`src/rtl/bp_fpga_host_pkg.sv`:
```
// Shared FPGA-host types: NBF command layout, AXI-Lite register offsets and
// response codes, and the state type used by both AXI-Lite channel FSMs.
package bp_fpga_host_pkg;

    localparam int NBF_OPCODE_W = 8;
    localparam int NBF_ADDR_W   = 64;
    localparam int NBF_DATA_W   = 64;

    typedef struct packed {
        logic [NBF_OPCODE_W-1:0] opcode;
        logic [NBF_ADDR_W-1:0]   addr;
        logic [NBF_DATA_W-1:0]   data;
    } bp_nbf_s;

    // Register offsets within the AXI-Lite window (decoded on bits [4:0]).
    localparam logic [4:0] REG_DATA    = 5'h00;
    localparam logic [4:0] REG_CREDITS = 5'h04;
    localparam logic [4:0] REG_STATUS  = 5'h08;
    localparam logic [4:0] REG_CLEAR   = 5'h0C;

    localparam logic [1:0] RESP_OKAY   = 2'b00;
    localparam logic [1:0] RESP_SLVERR = 2'b10;

    // Each channel has one transaction in flight at most: idle, or holding a response.
    typedef enum logic {
        CH_IDLE = 1'b0,
        CH_RESP = 1'b1
    } chan_state_e;

endpackage

```
`src/rtl/bp_axil_nbf_assembler_if.sv`:
```
// AXI-Lite bus bundle between the NBF loader (master) and the assembler (slave).
interface bp_axil_nbf_assembler_if #(
    parameter int ADDR_WIDTH = 64
);
    logic [ADDR_WIDTH-1:0] awaddr;
    logic [2:0]            awprot;
    logic                  awvalid;
    logic                  awready;
    logic [31:0]           wdata;
    logic [3:0]            wstrb;
    logic                  wvalid;
    logic                  wready;
    logic [1:0]            bresp;
    logic                  bvalid;
    logic                  bready;
    logic [ADDR_WIDTH-1:0] araddr;
    logic [2:0]            arprot;
    logic                  arvalid;
    logic                  arready;
    logic [31:0]           rdata;
    logic [1:0]            rresp;
    logic                  rvalid;
    logic                  rready;

    modport master (
        output awaddr, awprot, awvalid, wdata, wstrb, wvalid, bready,
        output araddr, arprot, arvalid, rready,
        input  awready, wready, bresp, bvalid, arready, rdata, rresp, rvalid
    );

    modport slave (
        input  awaddr, awprot, awvalid, wdata, wstrb, wvalid, bready,
        input  araddr, arprot, arvalid, rready,
        output awready, wready, bresp, bvalid, arready, rdata, rresp, rvalid
    );
endinterface

```
`src/rtl/bsg_fifo_1r1w_small.sv`:
```
// Small power-of-two FIFO holding assembled NBF commands; exposes occupancy
// so the assembler can report credits. Push is ignored when full, pop when empty.
module bsg_fifo_1r1w_small #(
    parameter int width_p = 8,
    parameter int els_p   = 8
) (
    input  logic                   clk,
    input  logic                   rst_n,
    input  logic                   push,
    input  logic [width_p-1:0]     push_data,
    output logic                   full,
    input  logic                   pop,
    output logic [width_p-1:0]     pop_data,
    output logic                   empty,
    output logic [$clog2(els_p):0] count
);
    localparam int               PTR_W    = $clog2(els_p);
    localparam logic [PTR_W-1:0] PTR_ONE  = PTR_W'(1);
    localparam logic [PTR_W:0]   CNT_ONE  = (PTR_W + 1)'(1);
    localparam logic [PTR_W:0]   CNT_FULL = (PTR_W + 1)'(els_p);

    logic [width_p-1:0] mem [els_p];
    logic [PTR_W-1:0]   wptr_r;
    logic [PTR_W-1:0]   rptr_r;
    logic [PTR_W:0]     count_r;
    logic               do_push;
    logic               do_pop;

    assign full     = (count_r == CNT_FULL);
    assign empty    = (count_r == '0);
    assign count    = count_r;
    assign do_push  = push && !full;
    assign do_pop   = pop && !empty;
    assign pop_data = mem[rptr_r];

    // Storage write port.
    // NOTE: the storage array has no reset; an entry is only observable after it
    // has been written, and the top gates pop_data with empty.
    always_ff @(posedge clk) begin
        if (do_push) begin
            mem[wptr_r] <= push_data;
        end
    end

    // Pointer and occupancy bookkeeping; pointers wrap naturally at els_p.
    // NOTE: clocked blocks use only non-blocking (<=) so every register samples
    // the pre-edge values regardless of statement order.
    always_ff @(posedge clk or negedge rst_n) begin
        if (!rst_n) begin
            wptr_r  <= '0;
            rptr_r  <= '0;
            count_r <= '0;
        end else begin
            if (do_push) wptr_r <= wptr_r + PTR_ONE;
            if (do_pop)  rptr_r <= rptr_r + PTR_ONE;
            case ({do_push, do_pop})
                2'b10:   count_r <= count_r + CNT_ONE;
                2'b01:   count_r <= count_r - CNT_ONE;
                default: count_r <= count_r;
            endcase
        end
    end
endmodule

```
`src/rtl/bp_axil_nbf_assembler.sv`:
```
// AXI-Lite slave ingress of the FPGA host: collects five 32-bit DATA writes
// into one NBF command, queues commands in a FIFO, and exposes CREDITS/STATUS
// so the loader can pace itself.
module bp_axil_nbf_assembler
    import bp_fpga_host_pkg::*;
#(
    parameter int                           S_AXIL_ADDR_WIDTH  = 64,
    parameter int                           S_AXIL_DATA_WIDTH  = 32,
    parameter int                           nbf_opcode_width_p = 8,
    parameter int                           nbf_addr_width_p   = 64,
    parameter int                           nbf_data_width_p   = 64,
    parameter logic [S_AXIL_ADDR_WIDTH-1:0] BASE_ADDR          = '0,
    parameter int                           FIFO_ELS           = 8
) (
    input  logic                          s_axil_aclk,
    input  logic                          s_axil_aresetn,
    bp_axil_nbf_assembler_if.slave        s_axil,
    output logic                          nbf_v_o,
    input  logic                          nbf_ready_and_i,
    output logic [nbf_opcode_width_p-1:0] nbf_opcode_o,
    output logic [nbf_addr_width_p-1:0]   nbf_addr_o,
    output logic [nbf_data_width_p-1:0]   nbf_data_o
);
    if (S_AXIL_DATA_WIDTH != 32) begin : g_bad_data_width
        $error("bp_axil_nbf_assembler: S_AXIL_DATA_WIDTH must be 32");
    end
    if (nbf_opcode_width_p != NBF_OPCODE_W || nbf_addr_width_p != NBF_ADDR_W
        || nbf_data_width_p != NBF_DATA_W) begin : g_bad_nbf_width
        $error("bp_axil_nbf_assembler: NBF widths must match bp_nbf_s");
    end
    if (FIFO_ELS < 2 || (FIFO_ELS & (FIFO_ELS - 1)) != 0) begin : g_bad_fifo_els
        $error("bp_axil_nbf_assembler: FIFO_ELS must be a power of 2, >= 2");
    end

    localparam int CNT_W = $clog2(FIFO_ELS) + 1;

    chan_state_e wr_state_r, wr_state_n;
    chan_state_e rd_state_r, rd_state_n;
    logic [2:0]  idx_r;
    logic        err_sticky_r;
    logic [31:0] hold_r [4];
    logic [1:0]  bresp_r;
    logic [1:0]  rresp_r;
    logic [31:0] rdata_r;

    logic [4:0]  wr_off, rd_off;
    logic        wr_is_data, wr_strb_ok, wr_is_push, wr_err, wr_accept;
    logic        rd_accept, rd_err;
    logic [31:0] rd_value;

    logic             fifo_full, fifo_empty;
    logic [CNT_W-1:0] fifo_count;
    bp_nbf_s          push_cmd, fifo_cmd, nbf_out;

    // Protection bits carry no meaning for this register window.
    logic unused_prot;
    assign unused_prot = ^{s_axil.awprot, s_axil.arprot};

    // Write-side decode. A DATA w4 stalls while the FIFO is full; fullness is
    // the registered value, so a same-cycle pop never frees the slot early.
    always_comb begin
        // NOTE: every always_comb output gets a default first so no path infers a latch.
        wr_off     = 5'(s_axil.awaddr - BASE_ADDR);
        wr_is_data = (wr_off == REG_DATA);
        wr_strb_ok = (s_axil.wstrb == 4'hF);
        wr_is_push = wr_is_data && wr_strb_ok && (idx_r == 3'd4);
        wr_err     = !(wr_is_data && wr_strb_ok) && (wr_off != REG_CLEAR);
        wr_accept  = s_axil_aresetn && (wr_state_r == CH_IDLE)
                     && s_axil.awvalid && s_axil.wvalid
                     && !(wr_is_push && fifo_full);
    end

    assign s_axil.awready = wr_accept;
    assign s_axil.wready  = wr_accept;
    assign s_axil.bvalid  = (wr_state_r == CH_RESP);
    assign s_axil.bresp   = bresp_r;

    // Write channel next state: respond after acceptance, release on bready.
    always_comb begin
        wr_state_n = wr_state_r;
        case (wr_state_r)
            CH_IDLE: if (wr_accept)     wr_state_n = CH_RESP;
            CH_RESP: if (s_axil.bready) wr_state_n = CH_IDLE;
            default:                    wr_state_n = CH_IDLE;
        endcase
    end

    // Read-side decode; the value is captured at AR acceptance.
    always_comb begin
        rd_off   = 5'(s_axil.araddr - BASE_ADDR);
        rd_value = '0;
        rd_err   = 1'b0;
        case (rd_off)
            REG_CREDITS: rd_value = 32'(FIFO_ELS) - 32'(fifo_count);
            REG_STATUS:  rd_value = {27'b0, err_sticky_r, idx_r};
            default:     rd_err   = 1'b1;
        endcase
    end

    assign s_axil.arready = s_axil_aresetn && (rd_state_r == CH_IDLE);
    assign rd_accept      = s_axil.arready && s_axil.arvalid;
    assign s_axil.rvalid  = (rd_state_r == CH_RESP);
    assign s_axil.rresp   = rresp_r;
    assign s_axil.rdata   = rdata_r;

    // Read channel next state: respond after acceptance, release on rready.
    always_comb begin
        rd_state_n = rd_state_r;
        case (rd_state_r)
            CH_IDLE: if (rd_accept)     rd_state_n = CH_RESP;
            CH_RESP: if (s_axil.rready) rd_state_n = CH_IDLE;
            default:                    rd_state_n = CH_IDLE;
        endcase
    end

    // State registers for both channel FSMs.
    always_ff @(posedge s_axil_aclk or negedge s_axil_aresetn) begin
        if (!s_axil_aresetn) begin
            wr_state_r <= CH_IDLE;
            rd_state_r <= CH_IDLE;
        end else begin
            wr_state_r <= wr_state_n;
            rd_state_r <= rd_state_n;
        end
    end

    // Write datapath: word index, holding registers, sticky error, B response.
    always_ff @(posedge s_axil_aclk or negedge s_axil_aresetn) begin
        if (!s_axil_aresetn) begin
            idx_r        <= '0;
            err_sticky_r <= 1'b0;
            bresp_r      <= RESP_OKAY;
            for (int i = 0; i < 4; i++) hold_r[i] <= '0;
        end else if (wr_accept) begin
            bresp_r <= wr_err ? RESP_SLVERR : RESP_OKAY;
            if (wr_is_data && !wr_strb_ok) begin
                err_sticky_r <= 1'b1;
            end else if (wr_is_push) begin
                idx_r <= '0;
            end else if (wr_is_data) begin
                hold_r[idx_r[1:0]] <= s_axil.wdata;
                idx_r              <= idx_r + 3'd1;
            end else if (wr_off == REG_CLEAR) begin
                idx_r        <= '0;
                err_sticky_r <= 1'b0;
            end
        end
    end

    // Read datapath: capture data and response at AR acceptance.
    always_ff @(posedge s_axil_aclk or negedge s_axil_aresetn) begin
        if (!s_axil_aresetn) begin
            rdata_r <= '0;
            rresp_r <= RESP_OKAY;
        end else if (rd_accept) begin
            rdata_r <= rd_value;
            rresp_r <= rd_err ? RESP_SLVERR : RESP_OKAY;
        end
    end

    // w4 carries the opcode in its low byte; the other four words come from holding regs.
    assign push_cmd = {s_axil.wdata[7:0], hold_r[3], hold_r[2], hold_r[1], hold_r[0]};

    bsg_fifo_1r1w_small #(
        .width_p ($bits(bp_nbf_s)),
        .els_p   (FIFO_ELS)
    ) cmd_fifo (
        .clk       (s_axil_aclk),
        .rst_n     (s_axil_aresetn),
        .push      (wr_accept && wr_is_push),
        .push_data (push_cmd),
        .full      (fifo_full),
        .pop       (nbf_v_o && nbf_ready_and_i),
        .pop_data  (fifo_cmd),
        .empty     (fifo_empty),
        .count     (fifo_count)
    );

    // Outputs read as zero whenever no command is presented.
    assign nbf_v_o      = !fifo_empty;
    assign nbf_out      = fifo_empty ? '0 : fifo_cmd;
    assign nbf_opcode_o = nbf_out.opcode;
    assign nbf_addr_o   = nbf_out.addr;
    assign nbf_data_o   = nbf_out.data;
endmodule
```
`src/flat_wrapper.sv`:
```
// flat-port wrapper written by rule: the top's interface ports become plain ports
module bp_axil_nbf_assembler_flat import bp_fpga_host_pkg::*;
#(
    parameter int                           S_AXIL_ADDR_WIDTH  = 64,
    parameter int                           S_AXIL_DATA_WIDTH  = 32,
    parameter int                           nbf_opcode_width_p = 8,
    parameter int                           nbf_addr_width_p   = 64,
    parameter int                           nbf_data_width_p   = 64,
    parameter logic [S_AXIL_ADDR_WIDTH-1:0] BASE_ADDR          = '0,
    parameter int                           FIFO_ELS           = 8
)
  (s_axil_aclk, s_axil_aresetn, nbf_v_o, nbf_ready_and_i, nbf_opcode_o, nbf_addr_o, nbf_data_o, s_axil_awaddr, s_axil_awprot, s_axil_awvalid, s_axil_wdata, s_axil_wstrb, s_axil_wvalid, s_axil_bready, s_axil_araddr, s_axil_arprot, s_axil_arvalid, s_axil_rready, s_axil_awready, s_axil_wready, s_axil_bresp, s_axil_bvalid, s_axil_arready, s_axil_rdata, s_axil_rresp, s_axil_rvalid);
  bp_axil_nbf_assembler_if s_axil_i ();
  input  logic s_axil_aclk;
  input  logic s_axil_aresetn;
  output logic nbf_v_o;
  input  logic nbf_ready_and_i;
  output logic [nbf_opcode_width_p-1:0] nbf_opcode_o;
  output logic [nbf_addr_width_p-1:0] nbf_addr_o;
  output logic [nbf_data_width_p-1:0] nbf_data_o;
  input wire logic [$bits(s_axil_i.awaddr)-1:0] s_axil_awaddr;
  input wire logic [$bits(s_axil_i.awprot)-1:0] s_axil_awprot;
  input wire logic [$bits(s_axil_i.awvalid)-1:0] s_axil_awvalid;
  input wire logic [$bits(s_axil_i.wdata)-1:0] s_axil_wdata;
  input wire logic [$bits(s_axil_i.wstrb)-1:0] s_axil_wstrb;
  input wire logic [$bits(s_axil_i.wvalid)-1:0] s_axil_wvalid;
  input wire logic [$bits(s_axil_i.bready)-1:0] s_axil_bready;
  input wire logic [$bits(s_axil_i.araddr)-1:0] s_axil_araddr;
  input wire logic [$bits(s_axil_i.arprot)-1:0] s_axil_arprot;
  input wire logic [$bits(s_axil_i.arvalid)-1:0] s_axil_arvalid;
  input wire logic [$bits(s_axil_i.rready)-1:0] s_axil_rready;
  output wire logic [$bits(s_axil_i.awready)-1:0] s_axil_awready;
  output wire logic [$bits(s_axil_i.wready)-1:0] s_axil_wready;
  output wire logic [$bits(s_axil_i.bresp)-1:0] s_axil_bresp;
  output wire logic [$bits(s_axil_i.bvalid)-1:0] s_axil_bvalid;
  output wire logic [$bits(s_axil_i.arready)-1:0] s_axil_arready;
  output wire logic [$bits(s_axil_i.rdata)-1:0] s_axil_rdata;
  output wire logic [$bits(s_axil_i.rresp)-1:0] s_axil_rresp;
  output wire logic [$bits(s_axil_i.rvalid)-1:0] s_axil_rvalid;
  assign s_axil_i.awaddr = s_axil_awaddr;
  assign s_axil_i.awprot = s_axil_awprot;
  assign s_axil_i.awvalid = s_axil_awvalid;
  assign s_axil_i.wdata = s_axil_wdata;
  assign s_axil_i.wstrb = s_axil_wstrb;
  assign s_axil_i.wvalid = s_axil_wvalid;
  assign s_axil_i.bready = s_axil_bready;
  assign s_axil_i.araddr = s_axil_araddr;
  assign s_axil_i.arprot = s_axil_arprot;
  assign s_axil_i.arvalid = s_axil_arvalid;
  assign s_axil_i.rready = s_axil_rready;
  assign s_axil_awready = s_axil_i.awready;
  assign s_axil_wready = s_axil_i.wready;
  assign s_axil_bresp = s_axil_i.bresp;
  assign s_axil_bvalid = s_axil_i.bvalid;
  assign s_axil_arready = s_axil_i.arready;
  assign s_axil_rdata = s_axil_i.rdata;
  assign s_axil_rresp = s_axil_i.rresp;
  assign s_axil_rvalid = s_axil_i.rvalid;
  bp_axil_nbf_assembler #(.S_AXIL_ADDR_WIDTH(S_AXIL_ADDR_WIDTH), .S_AXIL_DATA_WIDTH(S_AXIL_DATA_WIDTH), .nbf_opcode_width_p(nbf_opcode_width_p), .nbf_addr_width_p(nbf_addr_width_p), .nbf_data_width_p(nbf_data_width_p), .BASE_ADDR(BASE_ADDR), .FIFO_ELS(FIFO_ELS)) u_core (.s_axil_aclk(s_axil_aclk), .s_axil_aresetn(s_axil_aresetn), .s_axil(s_axil_i), .nbf_v_o(nbf_v_o), .nbf_ready_and_i(nbf_ready_and_i), .nbf_opcode_o(nbf_opcode_o), .nbf_addr_o(nbf_addr_o), .nbf_data_o(nbf_data_o));
endmodule
```
`config.mk`:
```
export PLATFORM = ihp-sg13g2
export DESIGN_NAME = bp_axil_nbf_assembler_flat
export DESIGN_NICKNAME = d
export VERILOG_FILES = /design/src/rtl/bp_fpga_host_pkg.sv /design/src/rtl/bp_axil_nbf_assembler_if.sv /design/src/rtl/bsg_fifo_1r1w_small.sv /design/src/rtl/bp_axil_nbf_assembler.sv /design/src/flat_wrapper.sv
export SDC_FILE = /design/constraint.sdc
export NUM_CORES = 1
export LEC_CHECK = 0
export BUFFER_PORTS_ARGS = -buffer_cell sg13g2_buf_2
export CORE_MARGIN = 25
export CORE_UTILIZATION = 40
export DETAILED_ROUTE_END_ITERATION = 8
export HOLD_SLACK_MARGIN = 0.02
export SLEW_MARGIN = 20
export SYNTH_ARGS = -nofsm -noshare
export SYNTH_HDL_FRONTEND = slang
export SYNTH_SLANG_ARGS = --single-unit
export TNS_END_PERCENT = 1
```
`constraint.sdc`:
```
create_clock -name s_axil_aclk -period 1.3 [get_ports s_axil_aclk]
set_input_delay 0.065 -clock s_axil_aclk [delete_from_list [all_inputs] [get_ports s_axil_aclk]]
set_output_delay 0.065 -clock s_axil_aclk [all_outputs]
set_load 0.02 [all_outputs]
```
Word level (Yosys, flattened, before mapping)
Memory sizes are Yosys's and may differ from the RTL's.
Cells that the tools add are included.
{ "classes": {"n_addsub": 6, "order_cmp": 2, "n_eq_ne": 11, "muxes": 23, "n_bitwise": 5, "n_reduce_logical": 30} }
{ "op_table": {"columns": ["op", "count"], "rows": [
  ["$mux W136", 1],
  ["$bwmux W128", 1],
  ["$demux W32 S2", 1],
  ["$pmux W32 S2", 1],
  ["$mux W32", 1],
  ["$logic_and A1 B1 Y1", 16],
  ["$eq A5 B4 Y1 const B", 2],
  ["$mux W1", 10],
  ["$add A3 B1 Y3 const B", 3],
  ["$mux W3", 3],
  ["$eq A4 B4 Y1 const B", 2],
  ["$pmux W4 S2", 1],
  ["$reduce_and A4 Y1", 2],
  ["$eq A5 B3 Y1 const B", 1],
  ["$logic_not A1 Y1", 5],
  ["$logic_not A5 Y1", 1],
  ["$ne A5 B4 Y1 const B", 1],
  ["$sub A4 B4 Y5 const A", 1],
  ["$add A4 B1 Y4 const B", 1],
  ["$logic_not A4 Y1", 1],
  ["$mux W2", 2],
  ["$ne A2 B2 Y1 const B", 2],
  ["$not A1 Y1", 4],
  ["$pmux W1 S2", 2],
  ["other kinds (11)", 12]
]} }
{ "totals": {"ff_bits": 180, "ramBits": 1088, "in_bits": 178, "output_inout_bits": 178, "elab_cells": 92, "n_memories": 1} }
{ "mem_list": {"columns": ["name", "words", "word_bits", "rd", "rd_ports_with_merged_regs", "write_ports", "line", "text"], "rows": [
  ["u_core.cmd_fifo.mem", 8, 136, 1, 0, 1, "bsg_fifo_1r1w_small.sv:22", "logic [width_p-1:0] mem [els_p];"]
]} }

Depth between registers and ports, before layout
Gate-level depths: netlist of the first run.
{ "logic_depth": {"ltp_word": 10, "mapped_depth": 11, "depth_no_buf": 5} }

Hierarchy
A second synthesis of the first run with hierarchy kept.
{ "hier_totals": {"hier_cells": 3558, "area_unflattened_um2": 105608.8} }
{ "by_module_without_submodules": {"columns": ["module", "n_inst", "cells_each", "area_per_inst_um2", "seq_area_each_um2"], "rows": [
  ["bsg_fifo_1r1w_small", 1, 3004, 93777.2, 53789.7],
  ["bp_axil_nbf_assembler", 1, 554, 11831.6, 6907.4]
]} }

Worst setup path after synthesis of the first run
Ideal clock, no wire load.
{ "synth_timing": {"path_type": "register to register", "from": "register u_core.wr_state_r, in the netlist u_core.s_axil.bvalid", "to": "memory u_core.cmd_fifo.mem[5][25] (netlist name)", "setup_time_ps": 122, "t_arrival_ps": 1308, "required_time_ps": 1178, "slack_ps": -130, "stages_incl_launch_ff": 11, "n_path_buf": 5, "period_less_slack_ps": 1430, "cell_sequence": "dfrbpq_1 > nor2b_1 > and4_1 > buf_4 > nand4_1 > buf_4 > nor3_2 > buf_8 > buf_16 > buf_16 > mux2_1"} }
{ "synth_between": {"elab_chain_len": 9} }
{ "synth_rtl": {"columns": ["element", "line", "text"], "rows": [
  ["start, declared", "bp_axil_nbf_assembler.sv:37", "chan_state_e wr_state_r, wr_state_n;"],
  ["start signal, assigned", "bp_axil_nbf_assembler.sv:122", "wr_state_r <= wr_state_n;"],
  ["$not A1 Y1", "bp_axil_nbf_assembler.sv:68", "wr_accept = s_axil_aresetn && (wr_state_r == CH_IDLE)"],
  ["$logic_and A1 B1 Y1", "bp_axil_nbf_assembler.sv:68", null],
  ["$logic_and A1 B1 Y1 (2 in series)", "bp_axil_nbf_assembler.sv:69", "&& s_axil.awvalid && s_axil.wvalid"],
  ["$logic_and A1 B1 Y1", "bp_axil_nbf_assembler.sv:70", "&& !(wr_is_push && fifo_full);"],
  ["$logic_and A1 B1 Y1", "bp_axil_nbf_assembler.sv:170", ".push (wr_accept && wr_is_push),"],
  ["$logic_and A1 B1 Y1", "bsg_fifo_1r1w_small.sv:32", "assign do_push = push && !full;"],
  ["$mux W1", "bsg_fifo_1r1w_small.sv:40", "if (do_push) begin"],
  ["$mux W1 (implied by the code)", "bsg_fifo_1r1w_small.sv:41", "mem[wptr_r] <= push_data;"],
  ["end, declared", "bsg_fifo_1r1w_small.sv:22", null]
]} }
Every way passes these cells.

Worst setup path after layout of the first run
{ "layout_timing": {"from": "input port s_axil_wstrb[1]", "to": "memory u_core.cmd_fifo.mem[4][127] (netlist name)"} }
{ "layout_between": {"elab_chain_len": 10} }
{ "layout_rtl": {"columns": ["element", "line", "text"], "rows": [
  ["start, declared", "flat_wrapper.sv:25", "input wire logic [$bits(s_axil_i.wstrb)-1:0] s_axil_wstrb;"],
  ["$eq A4 B4 Y1 (*)", "bp_axil_nbf_assembler.sv:65", "wr_strb_ok = (s_axil.wstrb == 4'hF);"],
  ["$logic_and A1 B1 Y1 (*) (2 in series)", "bp_axil_nbf_assembler.sv:66", "wr_is_push = wr_is_data && wr_strb_ok && (idx_r == 3'd4);"],
  ["$logic_and A1 B1 Y1", "bp_axil_nbf_assembler.sv:70", null],
  ["$logic_not A1 Y1", "bp_axil_nbf_assembler.sv:70", null],
  ["$logic_and A1 B1 Y1", "bp_axil_nbf_assembler.sv:70", null],
  ["$logic_and A1 B1 Y1 (*)", "bp_axil_nbf_assembler.sv:170", null],
  ["$logic_and A1 B1 Y1 (*)", "bsg_fifo_1r1w_small.sv:32", null],
  ["$mux W1 (*)", "bsg_fifo_1r1w_small.sv:40", null],
  ["$mux W1 (implied by the code) (*)", "bsg_fifo_1r1w_small.sv:41", null]
]} }
Every way passes the cells marked *; elsewhere a longest branch is shown, timed or not.

==> metrics.txt, run 1 <==
gpl congestion=0.499; flop2flop setup slack=-0.30 ns; chip height=562 um; Via Count=32800; Slew Limit Fails=0; GRT Overall Usage=8.22%; WS Path Type=in2reg; Tightest Pin Transition=about 0.36 ns; diodes inserted=0; top cell type's share of synthesized area=58.0%; Cells on Worst Hold Path=6; Reg area=60700 um^2; Fin. Hold Viols=0; Setup WS post-layout=-0.367 ns; Die Area=316000 um^2; Final ANT Viol Nets=0; Pleak=between 9000 and 10000 nW; total routed wirelength=206000 um; share of layout cells above drive strength 1=about a fifth; largest net degree at the start of global routing=17; Initial Util=40.4%; RSZ-0062 raised after global routing=yes; drc violations=0; drt wl/cell=36.6 um; violated checks=fanout limit, setup timing; Metal2 WL=107000 um; max-fanout violation count=1; synth cell count leaders=dfrbpq_1 (1239), mux2_1 (1217), mux4_1 (272), buf_1 (261), nand2_1 (154); number of global-route vias before repair=36600; Core Rows=134; first-pass GRT wire length=299000 um; CP Capture Point=u_core.cmd_fifo.mem[4][127]; initial antenna violation count=3; most common cell in the synthesized netlist=dfrbpq_1; Synth area leader=dfrbpq_1; crit share post-route=128%; Synth Flop Type=dfrbpq_1; maximum fanout along the worst path=8; CTS root buf=buf_16; Post-DP Area=119000 um^2; reg2reg end=u_core.cmd_fifo.mem[4][127]; H-Tree Depth=5; Slew Limit Headroom=about 86%; Yosys reg bits=1239; Multi-input gate area=roughly 38000 um^2; IO Count=356; Layout Nets=roughly 5800; pre-CTS setup slack=-0.428 ns; Buffers on Ports=229; routed wl Metal3=97200 um; CTS Sinks=1239; Die Width=562 um; post-synthesis sequential area ratio=58.0%; # Taps=0; Worst Setup SP=s_axil_wstrb[1]; post-synthesis cell area=105000 um^2; P&R area growth vs syn=27.9%; clk buf depth=4; Netlist cell types=37; worst reg2reg path startpoint=u_core.idx_r[0]; status=complete, but fails checks; Crit. End Element=flip-flop; Final Critical Period=around 1.7 ns; Post-Syn Instances=~3700; Ys Warns=1; DPL Wire Length=between 150000 and 200000 um; arrival time at the worst endpoint=1.97 ns; drt via density=5.84; min-delay worst type=in2reg; 1st-pass router iterations=4; Util after Layout=between 50% and 60%; Max Freq=roughly 600 MHz; MaxCap Viol Count=0; Clock Latency Late Sink=between 0.4 and 0.5 ns; power per standard cell area=763 nW/um^2; finished layout cell area=between 100000 and 150000 um^2; Setup Viol. Count Final=~1400; syn_area_per_cell=approximately 28 um^2; CTS Buf Count=204; cell depth of the worst flop-to-flop path=10; Worst Setup Start Kind=input pin; Setup Skew=roughly 0.026 ns; DRT iter0 DRCs=1322; clk slew on worst S/H paths=approximately 0.02 ns; Core Box Area=259000 um^2; routed wl Metal4=1260 um; fill cell count=between 10000 and 15000; Overflow after GRT=0; worst endpoint required time=1.60 ns; worst-case vdd ir drop=roughly 23000 uV; synth top area cells=dfrbpq_1 (58%), mux2_1 (21%), mux4_1 (9.9%); CTS tree=built
-- layout by cell type (no fill, tap or decap), types with 5 or more instances in the layout --
cell	instances
dfrbpq_1	1229
mux2_1	1217
tiehi	1088
buf_16	312
buf_8	290
buf_1	287
mux4_1	272
buf_2	213
nand2b_1	141
nand2_1	132
a21oi_2	114
buf_4	99
dlygate4sd3_1	52
a21oi_1	26
nand2_2	23
o21ai_1	15
inv_1	10
dfrbpq_2	10
nand4_1	9
xnor2_1	7
nor3_2	7
nor2_1	7
nor3_1	6
a22oi_1	6
and4_1	5
-- repair_timing --
action,CTS,global route
hold endpoints to repair,158,1
setup buffers,8,25
pin swaps,31,24
gates resized for setup,309,176
cloned,0,0
hold buffers,51,1
endpoints found under the setup margin,1380,1377
-- worst min path at each step --
stage                     startpoint              endpoint  slack, ns
global placement       s_axil_rready  u_core.s_axil.rvalid       0.21
detailed placement     s_axil_rready  u_core.s_axil.rvalid       0.21
finish              s_axil_awaddr[3]       u_core.idx_r[2]       0.20
global route        s_axil_awaddr[2]       u_core.idx_r[2]       0.02
CTS                 s_axil_awaddr[3]       u_core.idx_r[2]       0.03
floorplan              s_axil_rready  u_core.s_axil.rvalid       0.14
-- per-layer routing --
layer	GRT usage [%]	up-vias	part of all wire, %
Metal1	-	17400	-
Metal4	0.0375	6	0.61
Metal3	14.4	202	47
Metal2	18.7	15200	52
Metal5	0.0328	-	0.11
-- through the flow --
stage | total power [W] | setup TNS (ns) | hold WS [ns] | instances
3_5_place_dp | 0.0665 | -401.38 | 0.209 | 5324
5_1_grt | 0.104 | -361.38 | 0.0240 | 5619
3_3_place_gp | 0.0665 | -408.14 | 0.208 | 5324
6_report | 0.102 | -298.38 | 0.196 | 5619
2_1_floorplan | 0.0630 | -38.60 | 0.139 | 4817
4_1_cts | 0.102 | -235.77 | 0.0305 | 5593
-- critical path, stage by stage --
cell and delay (ns):
buf_2 0.05, dlygate4sd3_1 0.38, and4_1 0.26, buf_1 0.11, nand3_1 0.15, nor4_2 0.20
buf_2 0.14, nand3_1 0.12, buf_4 0.15, buf_16 0.11, buf_4 0.10, mux2_1 0.14
-- kinds of logic after synthesis --
family,Yosys count,synth area share (%)
multiplexers,1489,31.0
XOR/XNOR,7,0.0970
buffers and inverters,463,6.47
AND/OR/NAND/NOR,362,3.01
other,2,0.0139
flip-flops,1239,58.0
AO/OA/AOI/OAI,167,1.48
-- power breakdown --
group	total (W)	switching (W)	internal (W)
Combinational	0.0153	0.00438	0.0109
Sequential	0.0518	0.0000356	0.0517
Clock	0.0352	0.0118	0.0234
-- flip-flops by register name (all words and copies together) (netlist names) --
register,count
u_core.s_axil.bvalid,1
u_core.cmd_fifo.wptr_r,3
u_core.s_axil.rvalid,1
u_core.cmd_fifo.count,4
u_core.cmd_fifo.mem,1088
u_core.cmd_fifo.rptr_r,3
u_core.err_sticky_r,1
u_core.hold_r,128
u_core.s_axil.rresp,1
u_core.s_axil.rdata,5
u_core.s_axil.bresp,1
u_core.idx_r,3
-- cell type report --
class                   count  area share (%)
clock buffers             209            7.08
clock inverters             1         0.00406
inverters                  11          0.0501
multi-input cells        2025            28.3
flip-flops and latches   1239            45.3
tie cells                1090            5.91
repair buffers           1044            13.3
No activity file was read; power rests on OpenSTA's default activity.
==> run 2: changes to the inputs <==
--- a/config.mk
+++ b/config.mk
@@ -10,5 +10,4 @@
 export CORE_UTILIZATION = 40
 export DETAILED_ROUTE_END_ITERATION = 8
-export HOLD_SLACK_MARGIN = 0.02
 export SLEW_MARGIN = 20
 export SYNTH_ARGS = -nofsm -noshare
==> constraint.sdc (replaced) <==
create_clock -name s_axil_aclk -period 2.1 [get_ports s_axil_aclk]
set_input_delay 0.63 -clock s_axil_aclk [delete_from_list [all_inputs] [get_ports s_axil_aclk]]
set_output_delay 0.63 -clock s_axil_aclk [all_outputs]
set_load 0.02 [all_outputs]
==> run 2 against run 1 <==
Net effect:
- the run still ends with fanout limit, setup timing unresolved
- critical path depth fell by 4
- worst hold slack improved by 0.088 ns
- combinational power fell by 41%
- cell count fell by 2.3%
- first-iteration DRC count rose by 0.91%
- via count fell by 2.0%
- count of clock-buffer cells in the layout did not move
- flip-flop and latch count did not move
- setup slack improved by 0.26 ns
- global-route usage fell by 0.20 points
- critical endpoint is now nbf_data_o[41]
==> metrics.txt, run 2 (synthesized netlist as in run 1, its figures left out) <==
H-Tree Depth=5 (unchanged); Layout Nets=5664 (-2.2%); Pleak=9120 nW (+1.3%); max reg flops=1088 (unchanged); Post-DP Area=118000 um^2 (-1.4%); violated checks=fanout limit, setup timing; gpl congestion=0.496 (-0.60%); DPL Wire Length=152000 um (-1.2%); Final Critical Period=about 2.2 ns; CTS root buf=buf_16; Min Hold Slack=0.284 ns (+0.0885 ns); maximum fanout along the worst path=8 (unchanged); Clock Latency Late Sink=0.43 ns (about the same); fill cell count=13300 (+2.1%); Slew Limit Headroom=83.7% (-1.8 points); 1st-pass router iterations=5 (+1); CTS tree=built; slowest stage delay, CP=0.23 ns (-0.15 ns); placed insts=5276 (-0.90%); Tightest Pin Transition=0.409 ns (+0.0460 ns); Via Count=32200 (-2.0%); Setup WS post-layout=-0.104 ns (+0.264 ns); clk buf depth=4 (unchanged); IO Count=356 (unchanged); post-route insts no fill=5491 (-2.3%); Core Box Area=259000 um^2 (unchanged); P&R area growth vs syn=24.6%; total routed wirelength=201000 um (-2.5%); Crit. End Element=output port; routed wl Metal4=1800 um (+43%); clk slew on worst S/H paths=0.02 ns (about the same); first-pass GRT wire length=293000 um (-2.2%); crit-path cells=buf_16 > buf_16 > buf_16 > buf_1 > mux4_1 > nand2_2 > a21oi_2 > buf_8; Setup Viol. Count Final=108 (-92%); commonest non-fill, non-tap cell in the layout=dfrbpq_1; Metal2 WL=104000 um (-2.7%); worst endpoint required time=1.47 ns (-0.13 ns); slowest cell on the critical path=dfrbpq_2; chip height=562 um (unchanged); min-delay worst type=reg2reg; drc violations=0 (unchanged); arrival time at the worst endpoint=1.57 ns (-0.40 ns); WS Path Type=reg2out; # Taps=0 (unchanged); critical path's top delay family=buffers and inverters; Buffers on Ports=229 (unchanged); Fin Setup TNS=-3.99 ns (+294.39 ns); routed wl Metal3=94600 um (-2.7%); DRT iter0 DRCs=1334 (+0.91%); GRT Overall Usage=8.01% (-0.20 points); worst-case vdd ir drop=36600 uV (+61%); max-fanout violation count=1 (unchanged); largest net degree at the start of global routing=17 (unchanged); Initial Util=40.4% (unchanged); Final ANT Viol Nets=0 (unchanged); initial antenna violation count=4 (+1); Worst Path Buf+Inv=5 (-2); CTS Buf Count=204 (unchanged); Core Rows=134 (unchanged); cell repeated most along the worst path=buf_16; number of global-route vias before repair=35800 (-2.1%); finished layout cell area=130000 um^2 (-2.6%); most flop-heavy register=u_core.cmd_fifo.mem; crit share post-route=105%; share of layout cells above drive strength 1=18.0% (-1.2 points); MaxCap Viol Count=0 (unchanged); Die Width=562 um (unchanged); drt wl/cell=36.6 um (-0.19%); most frequent cells in the layout=dfrbpq_1 (1233), mux2_1 (1217), tiehi (1088), buf_1 (284), buf_16 (279); Slew Limit Fails=0 (unchanged); CTS Sinks=1239 (unchanged); Worst Setup Start Kind=flip-flop; Die Area=316000 um^2 (unchanged); Setup Skew=0.0105 ns (-0.0155 ns); Fin. Hold Viols=0 (unchanged); status=complete, but fails checks; Max Freq=454 MHz; RSZ-0062 raised after global routing=yes; Overflow after GRT=0 (unchanged); power per standard cell area=482 nW/um^2 (-37%); drt via density=5.86 (+0.29%); Util after Layout=50.4% (-1.3 points)
## run 2: cell types whose count changed in the layout (fill, tap and decap cells not counted), sizes merged
cell	delta
buf	-77
dlygate4sd3	-52
antennanp	+1
## run 2: per-layer routing
layer   track usage, %  part of all wire [%]
Metal5               0                 0.035
Metal2            18.4                    52
Metal4           0.101                  0.90
Metal3            14.0                    47
## run 2: report_power, final
part | switching, W | internal (W)
clock | 0.00732 | 0.0145
sequential | 0.0000309 | 0.0320
combinational | 0.00263 | 0.00646
## run 2: what timing repair did
| action | 4_1_cts | 5_1_grt |
|---|---|---|
| gates resized for setup | 356 | 84 |
| hold buffers | 0 | 0 |
| setup endpoints to repair | 154 | 179 |
| pin swaps | 47 | 23 |
| setup buffers | 3 | 2 |
| hold endpoints to repair | 0 | 0 |
## run 2: path summary, 6_finish.rpt
check / start / endpoint / slack, ns / cells past startpoint
setup / recovery: u_core.cmd_fifo.rptr_r[0] / nbf_data_o[41] / -0.10 / 8
hold / removal: u_core.s_axil.rdata[0] / u_core.s_axil.rdata[0] / 0.28 / 2
setup reg to reg: u_core.s_axil.bvalid / u_core.cmd_fifo.mem[2][38] / 0.38 / 9
hold reg to reg: u_core.s_axil.rdata[0] / u_core.s_axil.rdata[0] / 0.28 / 2
max in group asynchronous: s_axil_aresetn / u_core.hold_r[55] / 0.62 / 6
min in group asynchronous: s_axil_aresetn / u_core.hold_r[119] / 0.66 / 3
## run 2: worst min-delay path: cells and delay by family, from the launching register on
family,cells,cell delay [ns]
DFF,1,0.17
and+or+nand+nor,1,0.04
AOI/OAI and AO/OA,1,0.04
## run 2: stage by stage
stage | total power (W) | setup WS, ns
after global placement | 0.0404 | -0.202
after global routing | 0.0642 | -0.296
after detailed placement | 0.0404 | -0.503
after CTS | 0.0630 | -0.260
after floorplan | 0.0390 | 0.0210
final | 0.0630 | -0.104
## run 2: area by class of cell
type / instances / area, um^2 / share of cell area (%)
clock buffers: 209 / 9480 / 7.26
tie cells: 1090 / 7910 / 6.06
inverters: 11 / 61.7 / 0.0473
repair buffers: 915 / 14400 / 11.0
multi-input cells: 2025 / 37900 / 29.1
clock inverters: 1 / 5.44 / 0.00417
diodes: 1 / 5.44 / 0.00417
flip-flops and latches: 1239 / 60700 / 46.5
==> run 3: changes to the inputs <==
--- a/config.mk
+++ b/config.mk
@@ -9,4 +9,5 @@
 export CORE_MARGIN = 25
 export CORE_UTILIZATION = 40
+export CTS_CLUSTER_SIZE = 7
 export DETAILED_ROUTE_END_ITERATION = 8
 export SLEW_MARGIN = 20
==> constraint.sdc (replaced) <==
create_clock -name s_axil_aclk -period 2.1 [get_ports s_axil_aclk]
set_input_delay 0.42 -clock s_axil_aclk [delete_from_list [all_inputs] [get_ports s_axil_aclk]]
set_output_delay 0.42 -clock s_axil_aclk [all_outputs]
set_load 0.02 [all_outputs]
==> run 3 against run 2 <==
Net effect:
- highest routed layer unchanged
- the run ends with fanout limit unresolved
- fmax grew 8.1%
- register-to-register slack lost 0.05 ns
- via count fell by 0.40%
- flip-flop and latch count stayed put
- non-clock buffer count shrank 40
- worst hold slack got worse by 0.024 ns
- sequential power hardly changed
- sequential share of layout area is 0.36 points higher
- die area unchanged
- wire length barely moved
- power is 3.6% higher
==> metrics.txt, run 3 (synthesized netlist as in run 1, its figures left out) <==
most frequent cells in the layout=dfrbpq_1 (1233), mux2_1 (1217), tiehi (1088), buf_1 (283), buf_16 (282); CTS Sinks=1239 (unchanged); Fin. Hold Viols=0 (unchanged); flop2flop setup slack=0.33 ns (-0.05 ns); maximum fanout along the worst path=8 (unchanged); chip height=562 um (unchanged); Crit. End Element=output port; DPL Wire Length=150000 um (-0.97%); cell depth of the worst flop-to-flop path=8 (-1); arrival time at the worst endpoint=1.62 ns (+0.05 ns); share of layout cells above drive strength 1=17.2% (-0.85 points); total routed wirelength=201000 um (about the same); gpl congestion=0.496 (+0.14%); Worst Setup Start Kind=flip-flop; crit share post-route=97.1% (-7.9 points); Overflow after GRT=0 (unchanged); GRT Overall Usage=8.02% (+0.014 points); diodes inserted=0 (-1); clk buf depth=4 (unchanged); Die Width=562 um (unchanged); fill cell count=13300 (+0.075%); Core Rows=134 (unchanged); Buffers on Ports=229 (unchanged); H-Tree Depth=5 (unchanged); drc violations=0 (unchanged); most flop-heavy register=u_core.cmd_fifo.mem; Final ANT Viol Nets=0 (unchanged); Final Critical Period=2.04 ns (-0.165 ns); first-pass GRT wire length=294000 um (+0.41%); CTS Buf Count=226 (+11%); Min Hold Slack=0.260 ns (-0.0242 ns); Die Area=316000 um^2 (unchanged); Setup Viol. Count Final=0 (-100%); Pwr Total=0.0653 W (+3.6%); # Taps=0 (unchanged); violated checks=fanout limit; Max Freq=490 MHz (+8.1%); number of global-route vias before repair=36000 (+0.55%); largest net degree at the start of global routing=17 (unchanged); Via Count=32000 (-0.40%); worst endpoint required time=1.68 ns (+0.21 ns); DRT iter0 DRCs=1176 (-12%); Slew Limit Fails=0 (unchanged); CTS root buf=buf_16; min-delay worst type=in2reg; Tightest Pin Transition=0.492 ns (+0.0831 ns); drt via density=5.85 (-0.22%); Layout Nets=5646 (-0.32%); IO Count=356 (unchanged); Clock Latency Late Sink=0.43 ns (about the same); Initial Util=40.4% (unchanged); Slew Limit Headroom=80.4% (-3.3 points); max reg flops=1088 (unchanged); drt wl/cell=36.6 um (+0.10%); P&R area growth vs syn=23.6%; RSZ-0062 raised after global routing=yes; Pleak=9160 nW (+0.42%); WS Path Type=reg2out; status=complete, but fails checks; 1st-pass router iterations=5 (unchanged); MaxCap Viol Count=0 (unchanged); Cells on Worst Hold Path=2 (unchanged); commonest non-fill, non-tap cell in the layout=dfrbpq_1; Setup Skew=0.0121 ns (+0.00163 ns); worst-case vdd ir drop=8250 uV (-77%); power per standard cell area=504 nW/um^2 (+4.4%); clk slew on worst S/H paths=0.02 ns (about the same); Core Box Area=259000 um^2 (unchanged); max-fanout violation count=1 (unchanged); CTS tree=built; initial antenna violation count=6 (+2)
-- run 3: cell types whose count changed in the layout (fill, tap and decap cells not counted), moves of 2 or more --
cell / previous run / this run
nand2_2: 14 / 4
buf_4: 82 / 84
buf_16: 279 / 282
nand2_1: 141 / 151
a21oi_1: 23 / 52
a21oi_2: 117 / 88
buf_2: 230 / 276
buf_8: 249 / 189
dlygate4sd3_1: 0 / 2
-- run 3: repair_timing --
item / in CTS / in global routing
hold buffers: 2 / 0
setup buffers: 3 / 1
setup endpoints to repair: 137 / 127
pin swaps: 7 / 20
hold endpoints to repair: 2 / 0
resized for setup: 201 / 135
-- run 3: final cells by class --
cell class / count / area [um^2] / area share (%)
Clock buffer: 241 / 10900 / 8.44
Inverter: 11 / 65.3 / 0.0504
Multi-Input combinational cell: 2025 / 37700 / 29.2
Sequential cell: 1239 / 60700 / 46.9
Tie cell: 1090 / 7910 / 6.11
Timing Repair Buffer: 875 / 12100 / 9.37
-- run 3: metal layers --
layer,up-vias,GRT usage (%),wire [um]
Metal1,17100,-,-
Metal2,14700,18.3,104000
Metal3,160,14.1,95300
Metal4,2,0.0233,1160
Metal5,-,0,14
-- run 3: worst max-delay path, stage by stage (launching register included) --
cell and delay (ns):
dfrbpq_2 0.22, buf_8 0.12, buf_4 0.17, buf_2 0.15, mux4_1 0.26, nand2_1 0.06, a21oi_2 0.10, buf_2 0.13
-- run 3: final timing paths --
check,from,to
min in group asynchronous,s_axil_aresetn,u_core.cmd_fifo.count[0]
setup reg to reg,u_core.s_axil.bvalid,u_core.hold_r[25]
hold reg to reg,u_core.s_axil.rdata[0],u_core.s_axil.rdata[0]
max in group asynchronous,s_axil_aresetn,u_core.hold_r[23]
hold / removal,s_axil_wdata[6],u_core.hold_r[102]
setup / recovery,u_core.cmd_fifo.rptr_r[0],nbf_data_o[42]
-- run 3: through the flow --
| step | util, % | setup TNS [ns] | instances | instance area [um^2] | setup slack (ns) |
|---|---|---|---|---|---|
| floorplan | - | 0 | 4817 | 113000 | 0.379 |
| global placement | 44.8 | -0.587 | 5234 | 116000 | -0.0517 |
| detailed placement | 44.8 | -1.48 | 5234 | 116000 | -0.112 |
| CTS | 49.5 | -0.478 | 5480 | 128000 | -0.0476 |
| global route | 50.0 | -2.24 | 5481 | 129000 | -0.0860 |
| finish | 50.0 | 0 | 5481 | 129000 | 0.0612 |
-- run 3: report_power, final --
part | total (W) | switching [W] | internal [W]
Sequential | 0.0321 | 0.0000308 | 0.0320
Combinational | 0.00879 | 0.00258 | 0.00621
Clock | 0.0244 | 0.00773 | 0.0167
Total | 0.0653 | 0.0103 | 0.0549
